`src/rtl/ctrl_pkg.sv`:
```
// Shared opcode/ALU constants, control-bundle struct and stage FSM states
// for the pipe_ctrl_decode slice.
package ctrl_pkg;

    localparam logic [3:0] OP_RTYPE  = 4'b0001;
    localparam logic [3:0] OP_ITYPE  = 4'b0010;
    localparam logic [3:0] OP_BRANCH = 4'b1000;
    localparam logic [3:0] OP_JUMP   = 4'b0100;
    localparam logic [3:0] OP_LOAD   = 4'b1100;
    localparam logic [3:0] OP_STORE  = 4'b0011;

    localparam logic [3:0] ALU_ADD = 4'b0001;
    localparam logic [3:0] ALU_SUB = 4'b0010;

    // ALU op is kept outside the struct so its width can follow FUNCT_W.
    typedef struct packed {
        logic reg_dst;
        logic jump;
        logic branch;
        logic mem_read;
        logic mem_to_reg;
        logic mem_write;
        logic alu_src;
        logic reg_write;
    } ctrl_t;

    typedef enum logic {
        RUN    = 1'b0,
        BUBBLE = 1'b1
    } state_t;

endpackage

```
`src/rtl/ctrl_decode_rom.sv`:
```
// Combinational opcode/funct -> control bundle decode; unknown opcodes
// decode to an all-zero NOP bundle with illegal_o raised.
module ctrl_decode_rom
    import ctrl_pkg::*;
#(
    parameter int OPC_W   = 4,
    parameter int FUNCT_W = 4
) (
    input  logic [OPC_W-1:0]   opcode_i,
    input  logic [FUNCT_W-1:0] funct_i,
    output ctrl_t              ctrl_o,
    output logic [FUNCT_W-1:0] alu_op_o,
    output logic               illegal_o
);

    always_comb begin
        ctrl_o    = '0;
        alu_op_o  = '0;
        illegal_o = 1'b0;
        case (opcode_i)
            OPC_W'(OP_RTYPE): begin
                ctrl_o.reg_dst   = 1'b1;
                ctrl_o.reg_write = 1'b1;
                alu_op_o         = funct_i;
            end
            OPC_W'(OP_ITYPE): begin
                ctrl_o.reg_write = 1'b1;
                ctrl_o.alu_src   = 1'b1;
                alu_op_o         = funct_i;
            end
            OPC_W'(OP_BRANCH): begin
                ctrl_o.branch = 1'b1;
                alu_op_o      = FUNCT_W'(ALU_SUB);
            end
            OPC_W'(OP_JUMP): begin
                ctrl_o.jump    = 1'b1;
                ctrl_o.alu_src = 1'b1;
            end
            OPC_W'(OP_LOAD): begin
                ctrl_o.reg_write  = 1'b1;
                ctrl_o.mem_read   = 1'b1;
                ctrl_o.mem_to_reg = 1'b1;
                alu_op_o          = FUNCT_W'(ALU_ADD);
            end
            OPC_W'(OP_STORE): begin
                ctrl_o.mem_write = 1'b1;
                alu_op_o         = FUNCT_W'(ALU_ADD);
            end
            default: illegal_o = 1'b1;
        endcase
    end

endmodule

```
`src/rtl/pipe_ctrl_decode.sv`:
```
// Registered decode stage with valid/ready handshake and load-use bubble.
// Define CTRL_STALL_COUNT_EN to build the saturating stall_count counter.
module pipe_ctrl_decode
    import ctrl_pkg::*;
#(
    parameter int INSTR_W = 24,
    parameter int OPC_W   = 4,
    parameter int REG_AW  = 4,
    parameter int FUNCT_W = 4
) (
    input  logic               clk,
    input  logic               rst,
    input  logic               in_valid,
    output logic               in_ready,
    input  logic [INSTR_W-1:0] instr,
    output logic               out_valid,
    input  logic               out_ready,
    output logic               reg_dst,
    output logic               jump,
    output logic               branch,
    output logic               mem_read,
    output logic               mem_to_reg,
    output logic               mem_write,
    output logic               alu_src,
    output logic               reg_write,
    output logic [FUNCT_W-1:0] alu_op,
    output logic [OPC_W-1:0]   opcode,
    output logic [REG_AW-1:0]  rs,
    output logic [REG_AW-1:0]  rt,
    output logic [REG_AW-1:0]  rd,
    output logic [REG_AW-1:0]  dst_reg,
    output logic               illegal,
    output logic [15:0]        stall_count
);

    localparam int RS_LSB = INSTR_W - OPC_W - REG_AW;
    localparam int RT_LSB = RS_LSB - REG_AW;
    localparam int RD_LSB = RT_LSB - REG_AW;
    localparam int SPARE  = RD_LSB - FUNCT_W;

    logic [OPC_W-1:0]   in_opc;
    logic [REG_AW-1:0]  in_rs, in_rt, in_rd, in_dst;
    ctrl_t              dec_ctrl;
    logic [FUNCT_W-1:0] dec_alu;
    logic               dec_ill, rt_used, hazard, accept;

    state_t             state_q;
    logic               out_valid_q, illegal_q;
    ctrl_t              ctrl_q;
    logic [FUNCT_W-1:0] alu_q;
    logic [OPC_W-1:0]   opc_q;
    logic [REG_AW-1:0]  rs_q, rt_q, rd_q, dst_q;

    assign in_opc = instr[INSTR_W-1 -: OPC_W];
    assign in_rs  = instr[RS_LSB +: REG_AW];
    assign in_rt  = instr[RT_LSB +: REG_AW];
    assign in_rd  = instr[RD_LSB +: REG_AW];

    generate
        if (SPARE > 0) begin : g_spare
            logic unused_spare;
            assign unused_spare = ^instr[FUNCT_W +: SPARE];
        end
    endgenerate

    ctrl_decode_rom #(.OPC_W(OPC_W), .FUNCT_W(FUNCT_W)) u_rom (
        .opcode_i  (in_opc),
        .funct_i   (instr[FUNCT_W-1:0]),
        .ctrl_o    (dec_ctrl),
        .alu_op_o  (dec_alu),
        .illegal_o (dec_ill)
    );

    assign in_dst  = dec_ctrl.reg_dst ? in_rd : in_rt;
    assign rt_used = (in_opc == OPC_W'(OP_RTYPE)) || (in_opc == OPC_W'(OP_BRANCH)) ||
                     (in_opc == OPC_W'(OP_STORE));
    // Only a load still sitting in the output register can cause a load-use stall.
    assign hazard  = out_valid_q && ctrl_q.mem_read && in_valid &&
                     ((dst_q == in_rs) || (rt_used && (dst_q == in_rt)));
    assign in_ready = (!out_valid_q || out_ready) && !hazard;
    assign accept   = in_valid && in_ready;

    always_ff @(posedge clk or posedge rst) begin
        if (rst) begin
            state_q     <= RUN;
            out_valid_q <= 1'b0;
            ctrl_q      <= '0;
            alu_q       <= '0;
            opc_q       <= '0;
            rs_q        <= '0;
            rt_q        <= '0;
            rd_q        <= '0;
            dst_q       <= '0;
            illegal_q   <= 1'b0;
        end else begin
            if (accept) begin
                out_valid_q <= 1'b1;
                ctrl_q      <= dec_ctrl;
                alu_q       <= dec_alu;
                opc_q       <= in_opc;
                rs_q        <= in_rs;
                rt_q        <= in_rt;
                rd_q        <= in_rd;
                dst_q       <= in_dst;
                illegal_q   <= dec_ill;
            end else if (out_ready) begin
                out_valid_q <= 1'b0;
            end
            case (state_q)
                RUN:     if (hazard && out_ready) state_q <= BUBBLE;
                BUBBLE:  state_q <= RUN;
                default: state_q <= RUN;
            endcase
        end
    end

`ifdef CTRL_STALL_COUNT_EN
    logic [15:0] stall_q;
    always_ff @(posedge clk or posedge rst) begin
        if (rst) begin
            stall_q <= '0;
        end else if (((state_q == BUBBLE) || (in_valid && !in_ready)) && (stall_q != 16'hFFFF)) begin
            stall_q <= stall_q + 16'd1;
        end
    end
    assign stall_count = stall_q;
`else
    assign stall_count = '0;
`endif

    assign out_valid  = out_valid_q;
    assign reg_dst    = ctrl_q.reg_dst;
    assign jump       = ctrl_q.jump;
    assign branch     = ctrl_q.branch;
    assign mem_read   = ctrl_q.mem_read;
    assign mem_to_reg = ctrl_q.mem_to_reg;
    assign mem_write  = ctrl_q.mem_write;
    assign alu_src    = ctrl_q.alu_src;
    assign reg_write  = ctrl_q.reg_write;
    assign alu_op     = alu_q;
    assign opcode     = opc_q;
    assign rs         = rs_q;
    assign rt         = rt_q;
    assign rd         = rd_q;
    assign dst_reg    = dst_q;
    assign illegal    = illegal_q;

endmodule

```
`config.mk`:
```
export PLATFORM = asap7
export DESIGN_NAME = pipe_ctrl_decode
export DESIGN_NICKNAME = d
export VERILOG_FILES = /design/src/rtl/ctrl_pkg.sv /design/src/rtl/ctrl_decode_rom.sv /design/src/rtl/pipe_ctrl_decode.sv
export SDC_FILE = /design/constraint.sdc
export NUM_CORES = 1
export LEC_CHECK = 0
export BUFFER_PORTS_ARGS = -buffer_cell BUFx2_ASAP7_75t_R
export CORE_ASPECT_RATIO = 1.1
export CORE_MARGIN = 0.75
export CORE_UTILIZATION = 57
export CORNER = TC
export CTS_BUF_LIST = BUFx4_ASAP7_75t_R BUFx8_ASAP7_75t_R
export DETAILED_ROUTE_END_ITERATION = 10
export PLACE_DENSITY = 0.89
export SYNTH_ARGS = -nofsm -noshare
export SYNTH_HDL_FRONTEND = slang
export SYNTH_SLANG_ARGS = --single-unit
```
`constraint.sdc`:
```
# times in ps, capacitances in fF
create_clock -name clk -period 440 [get_ports clk]
set_input_delay 88 -clock clk [delete_from_list [all_inputs] [get_ports clk]]
set_output_delay 88 -clock clk [all_outputs]
set_load 1 [all_outputs]
```
==> results.yml, run 1 <==
floorplan:
  rows: 27
  fp.dieH_um: 9.046
  die-area_um2: 75.62
  pin_count: 79
  core_area_um2: 49.60
  start_util_pct: 59.49
  fp.dieW_um: 8.360
pwr:
  ir_drop_mv: 1.319
  power.density_mw_per_mm2: 6136
  p_leak_nw: 22.73
route:
  ant_nets: 0
  via_count: 2097
  wire_per_inst_um: 1.503
  initialDrtViolationCount: 44
  route.detailed.drc: 0
  wl_um: 538
  vias_per_cell: 5.858
  dr.pass1.iters: 4
worst_setup_path:
  cp_cell_sequence: "XNOR2x1, OR5x1, AO211x2, AND3x1, BUFx2"
  r2r_slack_ps: 74
  critPathCaptureType: "output port"
  critPathArrivalTime_ps: 319
  slowest_delay_ps: 83
  cp.required_ps: 352
  r2r-end: "dst_reg[2]$_DFFE_PP0P_"
  cp_max_fo: 18
  cp-endpoint: "in_ready"
  reg2regPathDepth: 6
  critPathKind: "flop to output port"
  worstSetupStartpoint: "dst_reg[1]$_DFFE_PP0P_"
  r2r-start: "dst_reg[0]$_DFFE_PP0P_"
  cp_slowest_cell: "DFFASRHQNx1"
  crit_path_start_kind: "flop"
timing:
  setup_ws_ps: 32.52
  holdWs_ps: 56.92
  slew_headroom_pct: 69.06
  slew_viol_final: 0
  fmax_ghz: 2.454
  min_period_over_period_pct: 92.61
  rsz0062_at_grt: "no"
  setup_viol: 0
  finalCriticalPeriod_ps: 407.5
  tns_ps: 0
  tightest_slew_ps: 99.00
  finalHoldViolations: 0
  finalClockSkew_ps: 2.455
placed_design:
  io_buffers: 58
  routabilityCongestion: 0.5252
  dp.final_hpwl_um: 420.4
  dpl_cell_area_um2: 35.17
  dpl.cell_count: 350
  place_ws_ps: 62.73
final_layout:
  nets: 331
  n_fill_cell: 267
  layout-drive-gt1-share_pct: 31.25
  finish.instance_area_um2: 35.98
  diodes: 0
  seq_area_um2: 12.51
  final_cells: 358
  areaGrowthSynthToFinish_pct: 21.94
  multi_input_area_um2: 12.13
cts:
  cts_made_buffers: 5
  cts_buffer_depth: 2
  h-tree-depth: 2
  cts_resized: 0
  cts_tree: "done"
  clkTransAtPathRegs_ps: 20
  clock-sinks: 33
  ctsHoldBuffers: 0
  clkLatencyLatePin_ps: 54
  cts-root-buf: "BUFx4"
  postCtsSetupBuffers: 0
logic_synthesis:
  yosys_register_bits: 33
  yosysMostFrequentCell: "INVx1"
  synth_area_leaders: "DFFASRHQNx1, INVx1, AND4x1"
  ys_seq_area_share_pct: 42.39
  synthFlopType: "DFFASRHQNx1"
  synth_cells: 218
  synthTopCellsByCount: "INVx1, DFFASRHQNx1, BUFx2, AND4x1, AOI21x1"
  yosys.area.top_type_share_pct: 42.39
  async_reset_ff_share_pct: 100.0
  synth.distinct_cells: 33
  synth_top_cell_by_area: "DFFASRHQNx1"
  syn_area_um2: 29.51
  ys_warn_count: 1
  synth_area_per_cell_um2: 0.1354
min_path:
  hp-class: "flop to flop"
status:
  status: "complete, no violations"
global_routing:
  grt_pass1_wl_um: 877
  grt_overflow: 0
  grt_pass1_vias: 2029
  grt_usage_pct: 9.414
  grt_max_degree: 34
run:
  max-cap-violations: 0
[metrics by stage]
step	utilization (%)	total power [mW]
global route	72.55	0.2289
global placement	70.90	0.1611
CTS	72.55	0.2215
finish	72.55	0.2208
floorplan	-	0.1436
detailed placement	70.90	0.1622
[how the worst min path moves through the flow]
stage,startpoint,end,slack (ps),cells past startpoint
final,alu_op[1]$_DFFE_PP0P_,alu_op[1]$_DFFE_PP0P_,57,1
after global routing,rs[2]$_DFFE_PP0P_,rs[2]$_DFFE_PP0P_,59,1
after CTS,alu_op[1]$_DFFE_PP0P_,alu_op[1]$_DFFE_PP0P_,57,1
after detailed placement,alu_op[1]$_DFFE_PP0P_,alu_op[1]$_DFFE_PP0P_,58,1
after global placement,reg_write$_DFFE_PP0P_,reg_write$_DFFE_PP0P_,57,1
after floorplan,opcode[3]$_DFFE_PP0P_,opcode[3]$_DFFE_PP0P_,55,1
[layout by cell type, fill, tap and decap left out]
cell | netlist | routed
AO21x1 | 1 | 1
AO211x2 | 1 | 1
OR3x1 | 2 | 2
OA22x2 | 1 | 1
AOI21x1 | 15 | 15
MAJx2 | 1 | 1
BUFx4 | 0 | 8
BUFx2 | 25 | 58
BUFx3 | 1 | 3
AND2x4 | 1 | 1
OR2x2 | 2 | 2
XNOR2x1 | 7 | 7
AOI22x1 | 8 | 8
INVx1 | 53 | 53
OA211x2 | 4 | 4
AOI211x1 | 2 | 2
XOR2x2 | 3 | 3
NAND3x2 | 1 | 1
AND5x1 | 1 | 1
TIEHIx1 | 1 | 33
AND3x1 | 6 | 6
AND4x1 | 18 | 18
NOR2x1 | 2 | 2
NAND2x1 | 8 | 8
AND2x2 | 5 | 5
TIELOx1 | 1 | 16
AO22x1 | 2 | 2
XNOR2x2 | 1 | 1
OR5x1 | 1 | 1
OR4x1 | 1 | 1
DFFASRHQNx1 | 33 | 33
AO22x2 | 6 | 6
[report_power, final]
group | switching [mW] | internal, mW | leakage [nW]
clock | 0.0284 | 0.0325 | 0.955
sequential | 0.0102 | 0.0867 | 5.87
combinational | 0.0323 | 0.0308 | 15.9
[critical path: cells and delay by family, from the launching register on]
family | cells | cell delay, ps
DFF | 1 | 83
and+or+nand+nor | 2 | 78
AOI/OAI and AO/OA | 1 | 50
xor gates and xnor gates | 1 | 31
buffers and inverters | 1 | 19
[cell type report]
class | instances | share of cell area (%)
clock buffer | 8 | 2.269
multi-input combinational | 100 | 33.71
timing repair buffer | 61 | 12.48
inverter | 53 | 6.442
sequential | 33 | 34.76
tap | 54 | 4.376
tie | 49 | 5.956
[layer usage]
metal  wire length (um)  global-route usage (%)  vias up
M4                   65                   4.052       45
M6                    0                       0        0
M7                    0                       0        -
M5                   39                   4.615        0
M2                  174                   19.12     1081
M3                  258                   18.67      175
M1                    -                       -      796
[kinds of logic (layout without fill, tap and decap cells)]
group	Yosys count	in the layout	synth area share [%]
AOI/OAI and AO/OA	40	40	18.08
xor gates and xnor gates	11	11	6.324
adders and majority gates	1	1	0.4447
buffers and inverters	83	122	16.21
DFF	33	33	42.39
other	2	49	0.2964
and+or+nand+nor	48	48	16.25
No activity file was read; power rests on OpenSTA's default activity.
==> inputs of run 2 (changes only) <==
CORE_ASPECT_RATIO = 2   (was 1.1)
==> run 2 against run 1 <==
Against the previous run:
- non-clock buffer count did not move
- sequential share of layout area fell by 0.58 points
- design area rose by 1.7%
- routed wire length rose by 5.2%
- power fell by 0.29%
- global-route usage rose by 0.35 points
- sequential power barely moved
- critical path type unchanged
- clock power fell by 2%
==> results.yml, run 2 (synthesis gave the netlist of run 1 again) <==
timing:
  fmax_ghz: 2.452
  finalClockSkew_ps: 3.061
  finalHoldViolations: 0
  holdWs_ps: 56.66
  slew_headroom_pct: 67.50
  min_period_over_period_pct: 92.68
  finalCriticalPeriod_ps: 407.8
  rsz0062_at_grt: "no"
  tns_ps: 0
  slew_viol_final: 0
  tightest_slew_ps: 104.0
  setup_viol: 0
worst_setup_path:
  path_buf_inv: 1
  critPathKind: "flop to output port"
  cp.required_ps: 352
  crit_path_start_kind: "flop"
  r2r-start: "dst_reg[1]$_DFFE_PP0P_"
  cp_max_fo: 18
  critPathTopFamily: "flip-flops"
  slowest_delay_ps: 83
  critPathCaptureType: "output port"
  r2r_slack_ps: 86
  reg2regPathDepth: 6
  worstSetupStartpoint: "dst_reg[1]$_DFFE_PP0P_"
  cp_cell_sequence: "XNOR2x1, OR5x1, AO211x2, AND3x1, BUFx2"
  cp_slowest_cell: "DFFASRHQNx1"
  r2r-end: "alu_op[1]$_DFFE_PP0P_"
  critPathArrivalTime_ps: 320
pwr:
  ir_drop_mv: 2.739
  p_leak_nw: 22.84
  power.density_mw_per_mm2: 6015
cts:
  cts_buffer_depth: 2
  h-tree-depth: 2
  cts_resized: 0
  cts_tree: "done"
  clkLatencyLatePin_ps: 54
  clock-sinks: 33
  postCtsSetupBuffers: 0
  ctsHoldBuffers: 0
  cts-root-buf: "BUFx4"
  clkTransAtPathRegs_ps: 20
  cts_made_buffers: 5
global_routing:
  grt_max_degree: 34
  grt_pass1_wl_um: 927
  grt_usage_pct: 9.760
  grt_overflow: 0
  grt_pass1_vias: 2106
final_layout:
  final_cell_mix: "BUFx2, INVx1, DFFASRHQNx1, TIEHIx1, AND4x1"
  final_cells: 377
  diodes: 0
  layout-drive-gt1-share_pct: 31.02
  utilization_pct: 72.17
  areaGrowthSynthToFinish_pct: 24.01
  n_fill_cell: 291
  layout_commonest_cell: "BUFx2"
  nets: 331
route:
  via_count: 2069
  initialDrtViolationCount: 32
  dr.pass1.iters: 3
  route.detailed.drc: 0
  vias_per_cell: 5.488
  ant_nets: 0
  wl_um: 566
  wire_per_inst_um: 1.501
floorplan:
  fp.dieW_um: 6.587
  rows: 37
  start_util_pct: 58.19
  pin_count: 79
  core_area_um2: 50.71
  fp.dieH_um: 11.67
  die-area_um2: 76.90
min_path:
  hold_depth: 1
  min_to: "reg_write$_DFFE_PP0P_"
  hp-class: "flop to flop"
  hp-start: "reg_write$_DFFE_PP0P_"
placed_design:
  dp.final_hpwl_um: 451.7
  routabilityCongestion: 0.5018
  dpl.cell_count: 370
  io_buffers: 58
status:
  status: "complete, no violations"
run:
  max-cap-violations: 0
## run 2: final cells by class
cell class,instances,area [um2],share of cell area [%]
Clock buffer,7,0.7873,2.151
Inverter,53,2.318,6.335
Multi-Input combinational cell,100,12.13,33.15
Sequential cell,33,12.51,34.18
Tap cell,74,2.158,5.896
Tie cell,49,2.143,5.857
Timing Repair Buffer,61,4.549,12.43
## run 2: power by group
| group | switching, mW | internal, mW |
|---|---|---|
| Clock | 0.0275 | 0.0321 |
| Sequential | 0.0103 | 0.0867 |
| Combinational | 0.0325 | 0.0310 |
## run 2: per-stage QoR
step / setup slack [ps] / power [mW] / area (um2)
after detailed placement: 71.93 / 0.1627 / 35.81
after CTS: 31.80 / 0.2214 / 36.60
final: 32.22 / 0.2201 / 36.60
after floorplan: 87.11 / 0.1436 / 31.57
after global routing: 21.69 / 0.2278 / 36.60
after global placement: 73.39 / 0.1616 / 35.81
## run 2: metal layers
metal	up-vias	global-route usage (%)	wire length (um)
M5	0	5.628	45
M4	43	3.269	50
M1	795	-	-
M3	133	22.28	314
M2	1098	15.94	156
M6	0	0	0
M7	-	0	0
## run 2: worst reg2reg max path: stages, from the launching register on
cell and delay (ps):
DFFASRHQNx1 83, XNOR2x1 32, OR5x1 51, AO211x2 51, NAND3x2 66, BUFx6f 44
AOI22x1 21
## run 2: how the worst max path moves through the flow
| stage | cells after the start | endpoint | slack [ps] |
|---|---|---|---|
| floorplan | 6 | in_ready | 87 |
| detailed placement | 7 | alu_op[1]$_DFFE_PP0P_ | 72 |
| global route | 5 | in_ready | 22 |
| global placement | 6 | in_ready | 73 |
| CTS | 5 | in_ready | 32 |
| finish | 5 | in_ready | 32 |
==> inputs of run 3 (changes only) <==
CORE_ASPECT_RATIO = 0.5   (was 2)
==> run 3 against run 2 <==
Against the previous run:
- sequential power hardly changed
- sequential cell count stayed put
- clock power is 11% higher
- worst hold slack better by 0.19 ps
- highest routed layer unchanged
==> results.yml, run 3 (synthesis gave the netlist of run 1 again) <==
status:
  status: "complete, no violations"
timing:
  finalClockSkew_ps: 2.900
  min_period_over_period_pct: 93.98
  finalHoldViolations: 0
  setup_viol: 0
  rsz0062_at_grt: "no"
  holdWs_ps: 56.84
  slew_viol_final: 0
  tightest_slew_ps: 280.0
  slew_headroom_pct: 12.50
  fmax_ghz: 2.418
  finalCriticalPeriod_ps: 413.5
  tns_ps: 0
route:
  wl_um: 560
  wire_per_inst_um: 1.652
  via_count: 2166
  ant_nets: 0
  initialDrtViolationCount: 60
  vias_per_cell: 6.389
  dr.pass1.iters: 2
  route.detailed.drc: 0
final_layout:
  nets: 330
  diodes: 0
  layout-drive-gt1-share_pct: 31.02
  utilization_pct: 71.90
  areaGrowthSynthToFinish_pct: 20.21
  seq_area_um2: 12.51
  multi_input_area_um2: 12.13
  layout_commonest_cell: "BUFx2"
  final_cell_mix: "BUFx2, INVx1, DFFASRHQNx1, TIEHIx1, AND4x1"
  n_fill_cell: 258
cts:
  cts_made_buffers: 5
  cts_buffer_depth: 2
  clkLatencyLatePin_ps: 54
  cts_tree: "done"
  ctsHoldBuffers: 0
  clkTransAtPathRegs_ps: 21
  h-tree-depth: 2
  cts_resized: 0
  postCtsSetupBuffers: 0
  clock-sinks: 33
  cts-root-buf: "BUFx4"
floorplan:
  pin_count: 79
  fp.dieH_um: 6.588
  rows: 18
  die-area_um2: 76.91
  core_area_um2: 49.34
  start_util_pct: 59.81
  fp.dieW_um: 11.68
worst_setup_path:
  crit_path_start_kind: "flop"
  path_buf_inv: 1
  cp_max_fo: 18
  cp_slowest_cell: "DFFASRHQNx1"
  critPathArrivalTime_ps: 326
  cp_cell_sequence: "XNOR2x1, OR5x1, AO211x2, AND3x1, BUFx2"
  slowest_delay_ps: 85
  critPathCaptureType: "output port"
  cp.required_ps: 352
  critPathTopFamily: "flip-flops"
  critPathKind: "flop to output port"
global_routing:
  grt_pass1_vias: 2094
  grt_pass1_wl_um: 946
  grt_usage_pct: 9.695
  grt_overflow: 0
  grt_max_degree: 34
placed_design:
  routabilityCongestion: 0.5684
  io_buffers: 58
  dp.final_hpwl_um: 417.4
run:
  max-cap-violations: 0
pwr:
  p_leak_nw: 22.80
  power.density_mw_per_mm2: 6371
  ir_drop_mv: 3.371
min_path:
  hp-class: "flop to flop"
[run 3: changes by cell type in the layout (fill, tap and decap cells not counted), sizes merged]
cell / change
INV: +1
BUF: -1
[run 3: cell type report]
type / count / share of cell area, %
sequential: 33 / 35.27
multi-input combinational: 100 / 34.20
timing repair buffer: 60 / 12.41
inverter: 53 / 6.535
tie: 49 / 6.042
tap: 36 / 2.959
clock buffer: 7 / 2.425
clock inverter: 1 / 0.1644
[run 3: report_power, final]
group / leakage [nW] / internal, mW / switching (mW)
Clock: 1.13 / 0.0362 / 0.0298
Sequential: 5.87 / 0.0867 / 0.0101
Combinational: 15.8 / 0.0306 / 0.0325
[run 3: worst paths after layout]
path                                         from  cells past startpoint                     end  slack [ps]
hold / removal              reg_write$_DFFE_PP0P_                      1   reg_write$_DFFE_PP0P_          57
setup reg to reg           dst_reg[1]$_DFFE_PP0P_                      6   alu_op[1]$_DFFE_PP0P_          65
min in group asynchronous                     rst                      2       rt[3]$_DFFE_PP0P_         100
setup / recovery           dst_reg[1]$_DFFE_PP0P_                      5                in_ready          26
max in group asynchronous                     rst                      2  dst_reg[2]$_DFFE_PP0P_         290
hold reg to reg             reg_write$_DFFE_PP0P_                      1   reg_write$_DFFE_PP0P_          57
[run 3: metal layers]
layer	track usage, %	routed length [um]	vias to the layer above
M1	-	-	795
M2	22.11	200	1151
M4	4.295	72	45
M5	4.128	35	0
M6	0	0	0
M7	0	0	-
M3	17.51	253	175
[run 3: per-stage QoR]
stage          setup WS [ps]  power (mW)  instance area [um2]  instances
2_1_floorplan          87.11      0.1436                31.57        265
6_report               26.47      0.2260                35.47        339
4_1_cts                29.34      0.2267                35.47        339
3_5_place_dp           63.22      0.1618                34.55        331
3_3_place_gp           62.29      0.1608                34.55        331
5_1_grt                16.51      0.2351                35.47        339
[run 3: worst register-to-register path, delay by kind of cell (launching register included)]
kind | cells | stage delay (ps)
flops | 1 | 85
simple gates | 2 | 121
buf+inv | 1 | 60
compound gates | 2 | 69
xor+xnor | 1 | 33
